## src/rtl/vga_sync_decoder.sv

```systemverilog
// -----------------------------------------------------------------------------
// vga_sync_decoder
//
// Recovers the raster position from an HSync/VSync pair (both active-low) that
// runs on the same pixel clock. The sync inputs are registered once. Each
// falling edge reloads the matching position counter to its nominal sync
// position. Between edges the counters free-run. Pulse positions and widths
// are checked against nominal timing, and a small FSM declares lock after
// LOCK_FRAMES consecutive clean frames.
//
// Ports
//   clk          pixel clock
//   rst_n        asynchronous active-low reset; clears all history
//   hsync_in     HSync, active-low
//   vsync_in     VSync, active-low
//   hpos         recovered horizontal position (0 .. H_TOTAL-1)
//   vpos         recovered vertical position (0 .. V_TOTAL-1)
//   display_on   locked and inside the addressable area (decoded from registers)
//   locked       timing verified
//   hsync_err    one-clock pulse after a horizontal timing violation
//   vsync_err    one-clock pulse after a vertical timing violation
//   frame_start  one-clock pulse in the cycle where (hpos, vpos, locked)
//                becomes (0, 0, 1)
// -----------------------------------------------------------------------------
module vga_sync_decoder #(
  parameter int H_ADDR       = 640,
  parameter int H_TOTAL      = 800,
  parameter int H_SYNC_START = 656,
  parameter int H_SYNC       = 96,
  parameter int V_ADDR       = 480,
  parameter int V_TOTAL      = 525,
  parameter int V_SYNC_START = 490,
  parameter int V_SYNC       = 2,
  parameter int LOCK_FRAMES  = 2
) (
  input  logic       clk,
  input  logic       rst_n,
  input  logic       hsync_in,
  input  logic       vsync_in,
  output logic [9:0] hpos,
  output logic [9:0] vpos,
  output logic       display_on,
  output logic       locked,
  output logic       hsync_err,
  output logic       vsync_err,
  output logic       frame_start
);

  localparam logic [9:0] H_ADDR_C    = 10'(H_ADDR);
  localparam logic [9:0] H_LAST      = 10'(H_TOTAL - 1);
  localparam logic [9:0] H_FALL_POS  = 10'(H_SYNC_START);
  localparam logic [9:0] H_RISE_POS  = 10'(H_SYNC_START + H_SYNC);
  localparam logic [9:0] V_ADDR_C    = 10'(V_ADDR);
  localparam logic [9:0] V_LAST      = 10'(V_TOTAL - 1);
  localparam logic [9:0] V_FALL_POS  = 10'(V_SYNC_START);
  localparam logic [9:0] V_RISE_POS  = 10'(V_SYNC_START + V_SYNC);
  localparam logic [9:0] LOCK_TARGET = 10'(LOCK_FRAMES);

  typedef enum logic [1:0] {
    SEARCH = 2'd0,
    TRACK  = 2'd1,
    LOCKED = 2'd2
  } lock_state_t;

  lock_state_t state;

  logic       hs_q, vs_q;
  logic       hs_fall, hs_rise, vs_fall, vs_rise;
  logic       h_end, v_end, frame_bnd;
  logic [9:0] hpos_pred, vpos_pred, hpos_next, vpos_next;
  logic       h_seen, v_seen, v_fall_in_frame;
  logic       h_viol, v_viol, any_viol;
  logic [9:0] clean_cnt, clean_inc;
  logic       clean_done, locked_next;

  // Edge detection against the registered copy of each sync line.
  assign hs_fall = hs_q & ~hsync_in;
  assign hs_rise = ~hs_q & hsync_in;
  assign vs_fall = vs_q & ~vsync_in;
  assign vs_rise = ~vs_q & vsync_in;

  assign h_end     = (hpos == H_LAST);
  assign v_end     = (vpos == V_LAST);
  assign frame_bnd = h_end & v_end;

  // Free-running prediction; vpos only advances on the last clock of a line.
  assign hpos_pred = h_end ? 10'd0 : hpos + 10'd1;
  assign vpos_pred = !h_end ? vpos : (v_end ? 10'd0 : vpos + 10'd1);

  // A falling edge always reloads, even when it is reported as a violation,
  // so tracking re-aligns on the very clock that sees the edge.
  assign hpos_next = hs_fall ? H_FALL_POS : hpos_pred;
  assign vpos_next = vs_fall ? V_FALL_POS : vpos_pred;

  // Horizontal: early/late fall, missing fall, early/late rise.
  assign h_viol = h_seen &
                  ((hs_fall & (hpos_pred != H_FALL_POS)) |
                   (~hs_fall & (hpos_pred == H_FALL_POS)) |
                   (hs_rise & (hpos_pred != H_RISE_POS)) |
                   (~hsync_in & (hpos_pred == H_RISE_POS)));

  // Vertical: misplaced fall or rise, or a frame closing without any fall.
  // A fall in the boundary cycle itself still belongs to the closing frame.
  assign v_viol = v_seen &
                  ((vs_fall & (vpos_pred != V_FALL_POS)) |
                   (vs_rise & (vpos_pred != V_RISE_POS)) |
                   (frame_bnd & ~(v_fall_in_frame | vs_fall)));

  assign any_viol = h_viol | v_viol;

  // Lock decision; a violation in the boundary cycle spoils the closing frame.
  assign clean_inc   = clean_cnt + 10'd1;
  assign clean_done  = (state == TRACK) & frame_bnd & ~any_viol &
                       (clean_inc >= LOCK_TARGET);
  assign locked_next = clean_done | ((state == LOCKED) & ~any_viol);

  assign display_on = locked & (hpos < H_ADDR_C) & (vpos < V_ADDR_C);

  // Position tracking, edge history and error pulses.
  always_ff @(posedge clk or negedge rst_n) begin
    if (!rst_n) begin
      hs_q            <= 1'b1;
      vs_q            <= 1'b1;
      hpos            <= 10'd0;
      vpos            <= 10'd0;
      h_seen          <= 1'b0;
      v_seen          <= 1'b0;
      v_fall_in_frame <= 1'b0;
      hsync_err       <= 1'b0;
      vsync_err       <= 1'b0;
      frame_start     <= 1'b0;
    end else begin
      hs_q      <= hsync_in;
      vs_q      <= vsync_in;
      hpos      <= hpos_next;
      vpos      <= vpos_next;
      hsync_err <= h_viol;
      vsync_err <= v_viol;
      if (hs_fall) h_seen <= 1'b1;
      if (vs_fall) v_seen <= 1'b1;
      if (frame_bnd)    v_fall_in_frame <= 1'b0;
      else if (vs_fall) v_fall_in_frame <= 1'b1;
      frame_start <= locked_next & (hpos_next == 10'd0) & (vpos_next == 10'd0);
    end
  end

  // Lock FSM with registered locked output.
  always_ff @(posedge clk or negedge rst_n) begin
    if (!rst_n) begin
      state     <= SEARCH;
      clean_cnt <= 10'd0;
      locked    <= 1'b0;
    end else begin
      locked <= locked_next;
      case (state)
        SEARCH: begin
          clean_cnt <= 10'd0;
          if (h_seen & v_seen) state <= TRACK;
        end
        TRACK: begin
          if (any_viol) begin
            clean_cnt <= 10'd0;
          end else if (frame_bnd) begin
            if (clean_done) begin
              state     <= LOCKED;
              clean_cnt <= 10'd0;
            end else begin
              clean_cnt <= clean_inc;
            end
          end
        end
        LOCKED: begin
          if (any_viol) begin
            state     <= TRACK;
            clean_cnt <= 10'd0;
          end
        end
        default: begin
          state     <= SEARCH;
          clean_cnt <= 10'd0;
        end
      endcase
    end
  end

endmodule

```

## config.mk

```make
export PLATFORM = ihp-sg13g2
export DESIGN_NAME = vga_sync_decoder
export DESIGN_NICKNAME = d
export VERILOG_FILES = /design/src/rtl/vga_sync_decoder.sv
export SDC_FILE = /design/constraint.sdc
export NUM_CORES = 1
export LEC_CHECK = 0
export BUFFER_PORTS_ARGS = -buffer_cell sg13g2_buf_2
export CAP_MARGIN = 20
export CORE_AREA = 20 20 116 119
export CTS_BUF_LIST = sg13g2_buf_4 sg13g2_buf_8 sg13g2_buf_16
export CTS_CLUSTER_DIAMETER = 100
export CTS_CLUSTER_SIZE = 8
export DETAILED_ROUTE_END_ITERATION = 7
export DIE_AREA = 0 0 136 139
export GPL_TIMING_DRIVEN = 0
export MAX_ROUTING_LAYER = Metal4
export PLACE_DENSITY = 0.68
export SYNTH_ARGS = -nofsm -noshare
export SYNTH_HDL_FRONTEND = slang
export SYNTH_SLANG_ARGS = --single-unit
```

## constraint.sdc

```tcl
create_clock -name clk -period 4.7 [get_ports clk]
set_input_delay 0.94 -clock clk [delete_from_list [all_inputs] [get_ports clk]]
set_output_delay 0.94 -clock clk [all_outputs]
set_load 0.03 [all_outputs]
```

Word-level counts from Yosys, hierarchy flattened
Cells that the tools add are included.

word-level totals
  output and inout bits = 25
  register bits = 41
  word-level logic and storage cells = 97

operators by class
  reduce and logical (&&, ||, !) cells = 6
  add/sub/neg operators = 3
  equal/unequal tests = 16
  bitwise gates (word level) = 38
  $lt $le $gt $ge = 3
  multiplexer cells = 18

operators with widths
  kind                                                                            count
  10-bit 2-to-1 mux                                                               9
  10-bit == test (second input constant)                                          4
  10-bit by 1-bit adder with 10-bit output (second input constant)                3
  1-bit AND                                                                       23
  10-bit zero test                                                                2
  10-bit inequality test (second input constant)                                  2
  10-bit by 9-bit inequality test with 1-bit output (second input constant)       2
  10-bit one-hot mux with 2 select lines                                          1
  10-bit by 2-bit >= comparator with 1-bit output (second input constant)         1
  10-bit less-than comparator (second input constant)                             1
  10-bit by 9-bit less-than comparator with 1-bit output (second input constant)  1
  2-bit 2-to-1 mux                                                                5
  2-bit inequality test (second input constant)                                   5
  1-bit OR                                                                        8
  1-bit NOT                                                                       7
  2-bit one-hot mux with 3 select lines                                           1
  5-bit AND reduction                                                             1
  3-bit inequality test (second input constant)                                   1
  2-bit by 1-bit == test with 1-bit output (second input constant)                1
  2-bit == test (second input constant)                                           1
  2-bit zero test                                                                 1
  1-bit 2-to-1 mux                                                                2
  2-bit AND reduction                                                             1
  2-bit nonzero test                                                              1

Depth between registers and ports, before layout
Gate-level depths: netlist of the first run.

  depth in word-level cells = 16
  depth in mapped cells = 11
  depth with buffers taken out = 9

Worst setup path before layout of the first run
No wires, ideal clock.

  kind = input -> register
  start point = input port vsync_in
  end point = register state[0]
  setup slack = 2.877 ns
  data arrival time = 1.685 ns
  stages = 7
  path buffers = 1
  path through = nor2_1 > o21ai_1 > a21o_1 > and4_1 > a21o_2 > buf_8 > a221oi_1

between the ends
  word-level cells in the longest chain between the ends = 13
  elaborated cells on any way between the ends = 19
  classes of those cells = eq/ne: 3; bitwise: 15; reduce/logical: 1

RTL lines
  what                                    line  source
  start: declaration                      39    input logic vsync_in,
  1-bit NOT                               79    assign vs_fall = vs_q & ~vsync_in;
  1-bit AND                               79
  1-bit OR                                107   (frame_bnd & ~(v_fall_in_frame | vs_fall)));
  1-bit NOT                               107
  1-bit AND                               107
  1-bit OR *                              106   (vs_rise & (vpos_pred != V_RISE_POS)) |
  1-bit AND *                             104   assign v_viol = v_seen &
  1-bit OR *                              109   assign any_viol = h_viol | v_viol;
  1-bit NOT                               113   assign clean_done = (state == TRACK) & frame_bnd & ~any_viol &
  1-bit AND (2 in a row)                  113
  2-bit inequality test (no source line)  n/a
  5-bit AND reduction (no source line) *  n/a
  end signal: assignment                  150   state <= SEARCH;
  end signal: assignment                  158   if (h_seen & v_seen) state <= TRACK;
  end signal: assignment                  165   state <= LOCKED;
  end: declaration                        65    lock_state_t state;

Every way passes the cells marked *; elsewhere a longest branch is shown, timed or not.
A chain may end at the register's enable or synchronous reset.

Worst setup path in the final report of the first run
  start point = register hpos[5]
  end point = register clean_cnt[5]

between the ends
  word-level cells in the longest chain between the ends = 16
  elaborated cells on any way between the ends = 37
  classes of those cells = add/sub: 1; eq/ne: 9; mux: 6; bitwise: 20; reduce/logical: 1

RTL lines
  what                                                                               line    source
  start: declaration                                                                 40      output logic [9:0] hpos,
  start signal: assignment                                                           135     hpos <= hpos_next;
  10-bit by 1-bit adder with 10-bit output / 10-bit == test (equally long branches)  87, 82
  10-bit 2-to-1 mux                                                                  87      assign hpos_pred = h_end ? 10'd0 : hpos + 10'd1;
  10-bit inequality test / 10-bit == test (equally long branches)                    97, 98
  1-bit AND (on tied branches)                                                       97, 98
  1-bit OR                                                                           97      ((hs_fall & (hpos_pred != H_FALL_POS)) |
  1-bit OR                                                                           98      (~hs_fall & (hpos_pred == H_FALL_POS)) |
  1-bit OR                                                                           99      (hs_rise & (hpos_pred != H_RISE_POS)) |
  1-bit AND                                                                          96      assign h_viol = h_seen &
  1-bit OR                                                                           109
  1-bit NOT                                                                          113
  1-bit AND (2 in a row)                                                             113
  10-bit 2-to-1 mux                                                                  164     if (clean_done) begin
  10-bit 2-to-1 mux                                                                  163     end else if (frame_bnd) begin
  10-bit 2-to-1 mux                                                                  161     if (any_viol) begin
  10-bit one-hot mux with 2 select lines                                             155     case (state)
  end signal: assignment                                                             168     clean_cnt <= clean_inc;
  end: declaration                                                                   73      logic [9:0] clean_cnt, clean_inc;

Several ways; a longest one is shown, not always the timed one. The select of a mux whose other input is x is not followed.

==> key figures, run 1 <==
Setup path
  • Crit path DAT: 2250 ps
  • Worst-path fanout max: 8
  • CP required: 4810 ps
  • Crit path kind: reg -> reg
  • FF-to-FF path depth: 13
  • Critical Path End Type: flip-flop
  • Startpoint types: flip-flop

STA
  • Max transition margin: ~87%
  • Final Skew: between 7 and 8 ps
  • Period utilization: around 46%
  • Final Hold Viols: 0
  • Min cycle time layout: around 2100 ps
  • Slack of the critical path: roughly 2600 ps
  • Worst slew pin tran: around 320 ps
  • FMAX: between 400 and 500 MHz
  • Sum Neg Setup Slack: 0 ps
  • Min Hold Slack: between 200 and 300 ps
  • Setup violations, final: 0
  • RSZ-0062 raised after global routing: false
  • Slew Viols, Final: 0
  • Max-fanout violation count: 0

Synth
  • Yosys warnings: 1
  • Simple logic cell fraction of the synthesized area: a little under a third
  • Synthesized area per cell: 16.5 um^2
  • Synth area leader: dfrbpq_1
  • Multiplexer share of the synthesized area: less than 1%
  • Syn Inst Count: 244
  • Area of the mapped netlist: 4020 um^2
  • Syn Nets: ~250
  • Seq/Total Area, Yosys: around half
  • Largest cells by area after synthesis: dfrbpq_1 (50%), and4_1 (5.1%), nor2_1 (4.9%), o21ai_1 (3.6%), nor3_1 (3.4%)
  • Synth top area share: between 40 and 50%
  • Compound-gate portion of the synthesized area: 9.48%
  • Synth Register Bits: 41
  • Largest family of logic cells by synthesized area: simple AND/OR/NAND/NOR gates
  • XOR/XNOR Fraction of Synth Area: between 5 and 6%
  • Distinct cells, synth: 32

Layout
  • Post-layout util: between 50% and 60%
  • Growth of design area from synthesis to finish: 12.9%
  • Area of the multi-input gates: 1830 um^2
  • Fillcell total: 531
  • Storage cell area: 2010 um^2
  • Post-layout net count: 300
  • Layout cell share with drive strength beyond 1: between 10 and 15%
  • Ant diodes: 0

Global route
  • Pin count of the biggest net entering global routing: 9
  • Initial antenna violation count: 0
  • GRT overflow: 0
  • GRT Total Usage: 7.85%
  • Global-route wire length before repair: ~12,000 um
  • Via count of the first global-routing pass: approximately 2,000

Clock tree
  • Post-CTS Setup Inserts: 0
  • TritonCTS clock tree: built
  • Clock Latency Late Sink: about 230 ps
  • Clk sink count: slightly above 40
  • Root Buffer: buf_4
  • # hold bufs at CTS: 0
  • Max clock buf depth: 2
  • Reg clk slew, reported paths: roughly 40 ps
  • # resized after CTS: 0
  • H-tree levels: 3
  • Total CTS buffers: 9

Drt
  • Wire length per cell: between 20 and 30 um
  • Vias post-DR: ~1,900
  • DR vias/cell: approximately 6.4
  • DRC: 0
  • ANT nets after route: 0
  • Initial DRC count: ~100
  • First-pass iteration count of the detailed router: 4
  • Final wirelength: about 7500 um

Floorplan
  • Io pins: 29
  • Initial core utilization: roughly 45%
  • Die area: ~19,000 um^2
  • Core ar.: about 9000 um^2
  • Well Taps: 0
  • Rows: 25
  • Die Y: around 140 um
  • Width of the die: ~140 um

Placement
  • GPL Wtd Cong: about 0.61
  • Pre-CTS setup slack: between 2000 and 2500 ps
  • HPWL Detailed: 5740 um
  • IO buf count: 28

Hold path
  • Hold depth: 1
  • Min-Delay Path Class: reg -> reg

Power
  • Leak Pwr: approximately 300 nW
  • Max IR drop VDD: 1400 uV
  • Pwr Density: ~150 nW/um^2
  • Pwr Total: roughly 700 uW

Status
  • Status: complete, no violations

Job
  • Max_cap viols: 0
[stage by stage]
| stage | std cells | instance area, um^2 |
|---|---|---|
| after floorplan | 244 | 4020 |
| after global placement | 272 | 4270 |
| after detailed placement | 285 | 4370 |
| after CTS | 301 | 4540 |
| after global routing | 301 | 4540 |
| final | 301 | 4540 |
[area by class of cell]
type / instances / share of cell area [%]
flip-flops and latches: 41 / 44.3
clock buffers: 9 / 2.88
clock inverters: 7 / 0.840
inverters: 14 / 1.72
multi-input cells: 180 / 40.4
plain buffers: 9 / 2.20
repair buffers: 41 / 7.68
[logic make-up (layout without fill, tap and decap cells)]
logic type,Yosys count,in the layout
DFF,41,41
and+or+nand+nor,128,128
AOI/OAI and AO/OA,37,37
xor gates and xnor gates,14,14
buffers and inverters,23,80
muxes,1,1
[state kept, by name, summed over array words and instances, names as in the netlist, 2 cells and up]
name and flops:
clean_cnt 10, hpos 10, vpos 10, state 2
[layer usage]
metal	global-route usage, %	wire, um	vias up
Metal5	-	0	-
Metal4	0.0243	130	0
Metal3	9.50	3520	34
Metal2	13.6	3900	905
Metal1	-	-	999
[power by group]
group,total [mW],internal (mW),switching [mW]
registers,0.484,0.473,0.0105
clock network,0.158,0.0748,0.0825
logic,0.0570,0.0211,0.0359
total,0.698,0.569,0.129
[Yosys cell counts (all sizes together)]
master	number
and3	2
nand2	15
xor2	7
dfrbpq	41
or4	1
a221oi	2
nor3	16
inv	14
or3	2
xnor2	7
a21o	7
nor2b	5
nor2	27
nor4	4
buf	9
nand3	11
nand2b	6
nand3b	2
a21oi	8
a22oi	4
mux2	1
nand4	9
and2	11
o21ai	16
and4	14
or2	3
[final timing paths]
kind	start	slack, ps	endpoint
worst max-delay path	hpos[5]$_DFF_PN0_	2560	clean_cnt[5]$_DFFE_PN0P_
worst min-delay path	clean_cnt[6]$_DFFE_PN0P_	300	clean_cnt[6]$_DFFE_PN0P_
worst max register to register	hpos[5]$_DFF_PN0_	2560	clean_cnt[5]$_DFFE_PN0P_
worst min register to register	clean_cnt[6]$_DFFE_PN0P_	300	clean_cnt[6]$_DFFE_PN0P_
max in group asynchronous	rst_n	3100	frame_start$_DFF_PN0_
min in group asynchronous	rst_n	890	vpos[9]$_DFF_PN0_
[critical path: stages, from the launching register on]
cell and delay, ps:
dfrbpq_1 190, buf_8 80, buf_1 140, nor3_2 160
and4_1 180, buf_2 120, nand3b_1 120, a221oi_1 180
a21o_1 140, and4_1 160, a21o_2 130, buf_8 80
buf_1 140, and4_1 190
[cells in the final DEF (no fill, tap or decap), types with 3 or more instances in the layout]
cell      Yosys  layout
buf_1         6      19
and4_1       14      14
xor2_1        7       7
nand2_1      15      15
nand4_1       9       9
a21oi_1       8       8
buf_2         1      29
nand2b_1      6       6
or2_1         3       3
nor2_1       27      27
a21o_1        6       6
inv_1        13      20
and2_1       11      11
nor3_1       15      15
a22oi_1       4       4
dfrbpq_1     41      41
nand3_1      11      11
buf_4         0       9
nor4_1        3       3
xnor2_1       7       7
o21ai_1      16      16
nor2b_1       5       5
No activity file was read; power rests on OpenSTA's default activity.
==> inputs of run 2 (changes only) <==
- clock period: 4.7 -> 2 ns (I/O delays scaled with it)
==> key figures, run 2 (same netlist as run 1, synthesis figures left out) <==
Status
  • Status: complete, no violations (unchanged)

Setup path
  • Startpoint types: flip-flop (unchanged)
  • Crit path DAT: 2020 ps (was 2250 ps)
  • CP required: 2120 ps (was 4810 ps)
  • Critical Path End Type: flip-flop (unchanged)
  • Crit path kind: reg -> reg (unchanged)
  • Worst-path fanout max: 8 (unchanged)

STA
  • Slew Viols, Final: 0 (unchanged)
  • Period utilization: 95.3% (was 45.6%)
  • Final Skew: 7.97 ps (was 7.23 ps)
  • Slack of the critical path: 93.4 ps (was 2560 ps)
  • Setup violations, final: 0 (unchanged)
  • Final Hold Viols: 0 (unchanged)
  • Max transition margin: 87.8% (was 87.4%)
  • FMAX: 524 MHz (was 466 MHz)
  • Max-fanout violation count: 0 (unchanged)
  • Worst slew pin tran: 306 ps (was 316 ps)
  • Sum Neg Setup Slack: 0 ps (unchanged)
  • Min cycle time layout: 1910 ps (was 2140 ps)

Hold path
  • Min-Delay Path Class: reg -> reg (unchanged)

Layout
  • Area of the multi-input gates: 1830 um^2 (unchanged)
  • Post-layout net count: 308 (was 300)
  • Non-filler cells, final: 309 (was 301)
  • Storage cell area: 2010 um^2 (about the same)
  • Most common cell after layout, fill and taps aside: dfrbpq_1 (unchanged)
  • Top flop regs: clean_cnt: 10 flops, hpos: 10 flops, vpos: 10 flops (unchanged)
  • Ant diodes: 0 (unchanged)
  • Most frequent cells in the layout: dfrbpq_1 (40), buf_2 (31), nor2_1 (27) (was dfrbpq_1 (41), buf_2 (29), nor2_1 (27))
  • Layout cell share with drive strength beyond 1: 16.2% (was 14.6%)
  • Growth of design area from synthesis to finish: 15.4% (was 12.9%)
  • Fillcell total: 528 (was 531)

Power
  • Pwr Density: 355 nW/um^2 (was 154 nW/um^2)
  • Clk pwr share: 22.5% (was 22.6%)
  • Sequential share of power: 69.1% (was 69.3%)
  • Logic gate share of total power: 8.4% (was 8.2%)
  • Leak Pwr: 294 nW (was 299 nW)
  • Int Pwr: 1.34 mW (was 569 uW)
  • Psw: 305 uW (was 129 uW)
  • Sw Share: 18.5% (about the same)
  • Max IR drop VDD: 4140 uV (was 1400 uV)

Floorplan
  • Core ar.: 9030 um^2 (unchanged)
  • Io pins: 29 (unchanged)
  • Well Taps: 0 (unchanged)
  • Die area: 18,900 um^2 (unchanged)
  • Width of the die: 136 um (unchanged)
  • Die Y: 139 um (unchanged)
  • Rows: 25 (unchanged)
  • Initial core utilization: 44.5% (unchanged)

Clock tree
  • Max clock buf depth: 2 (unchanged)
  • Root Buffer: buf_4 (unchanged)
  • Reg clk slew, reported paths: 40 ps (about the same)
  • Clk sink count: 41 (unchanged)
  • H-tree levels: 3 (unchanged)
  • Clock Latency Late Sink: 230 ps (about the same)
  • Total CTS buffers: 9 (unchanged)
  • TritonCTS clock tree: built (unchanged)

Drt
  • Final wirelength: 7790 um (was 7550 um)
  • Wire length per cell: 25.2 um (was 25.1 um)
  • First-pass iteration count of the detailed router: 4 (unchanged)
  • Initial DRC count: 148 (was 103)
  • DR vias/cell: 6.39 (was 6.44)
  • ANT nets after route: 0 (unchanged)
  • Vias post-DR: 1,973 (was 1,938)
  • DRC: 0 (unchanged)

Global route
  • Global-route wire length before repair: 12,100 um (was 12,000 um)
  • GRT overflow: 0 (unchanged)
  • Via count of the first global-routing pass: 1,963 (was 1,951)
  • Initial antenna violation count: 0 (unchanged)
  • GRT Total Usage: 7.94% (was 7.85%)
  • Pin count of the biggest net entering global routing: 9 (unchanged)

Placement
  • Placed insts: 285 (unchanged)
  • HPWL Detailed: 5740 um (unchanged)
  • IO buf count: 28 (unchanged)
  • GPL Wtd Cong: 0.610 (unchanged)
  • Pre-CTS setup slack: -101 ps (was 2490 ps)

Job
  • Max_cap viols: 0 (unchanged)
run 2: per-stage QoR:
| stage | utilization [%] | power [mW] | hold WS, ps | instance area (um^2) |
|---|---|---|---|---|
| global placement | 47.3 | 1.28 | 285 | 4270 |
| finish | 51.4 | 1.65 | 299 | 4640 |
| detailed placement | 48.4 | 1.29 | 288 | 4370 |
| floorplan | - | 1.23 | 270 | 4020 |
| CTS | 50.5 | 1.65 | 300 | 4560 |
| global route | 51.4 | 1.71 | 293 | 4640 |
run 2: per-layer routing:
| layer | vias up | wire (um) | GRT usage (%) |
|---|---|---|---|
| Metal5 | - | 0 | - |
| Metal4 | 0 | 209 | 0.0243 |
| Metal3 | 49 | 3530 | 9.53 |
| Metal2 | 907 | 4050 | 13.9 |
| Metal1 | 1017 | - | - |
run 2: final cells by class:
| type | instances | share of cell area (%) |
|---|---|---|
| inverter | 14 | 1.68 |
| sequential | 41 | 43.3 |
| multi-input combinational | 180 | 39.5 |
| clock inverter | 7 | 0.821 |
| buffer | 9 | 2.50 |
| clock buffer | 9 | 2.82 |
| timing repair buffer | 49 | 9.35 |
run 2: worst max-delay path, stage by stage, from the launching register on:
cell and delay [ps]:
dfrbpq_2 190, buf_8 80, buf_4 90, nor3_2 110, buf_1 100, nand4_1 260, o21ai_1 230, a221oi_1 130
a21o_1 140, and4_1 80, a21o_2 150, buf_8 80, buf_8 80, and4_1 80
run 2: power by group through the flow:
stage	registers [mW]	logic [mW]	clock network, mW
6_report	1.14	0.138	0.371
2_1_floorplan	1.18	0.0498	0
3_5_place_dp	1.15	0.136	0
5_1_grt	1.14	0.153	0.414
3_3_place_gp	1.15	0.129	0
4_1_cts	1.14	0.137	0.381
run 2: final timing paths:
check	from	endpoint	slack (ps)	depth (start not counted)
setup / recovery	hpos[5]$_DFF_PN0_	clean_cnt[5]$_DFFE_PN0P_	90	13
hold / removal	clean_cnt[6]$_DFFE_PN0P_	clean_cnt[6]$_DFFE_PN0P_	300	1
setup reg to reg	hpos[5]$_DFF_PN0_	clean_cnt[5]$_DFFE_PN0P_	90	13
hold reg to reg	clean_cnt[6]$_DFFE_PN0P_	clean_cnt[6]$_DFFE_PN0P_	300	1
max in group asynchronous	rst_n	frame_start$_DFF_PN0_	930	4
min in group asynchronous	rst_n	vpos[9]$_DFF_PN0_	350	1
run 2: timing repair:
action | 4_1_cts | 5_1_grt
pin swaps | 3 | 7
hold buffers | 0 | 0
resized for setup | 3 | 8
setup buffers | 2 | 6
setup endpoints to repair | 8 | 10
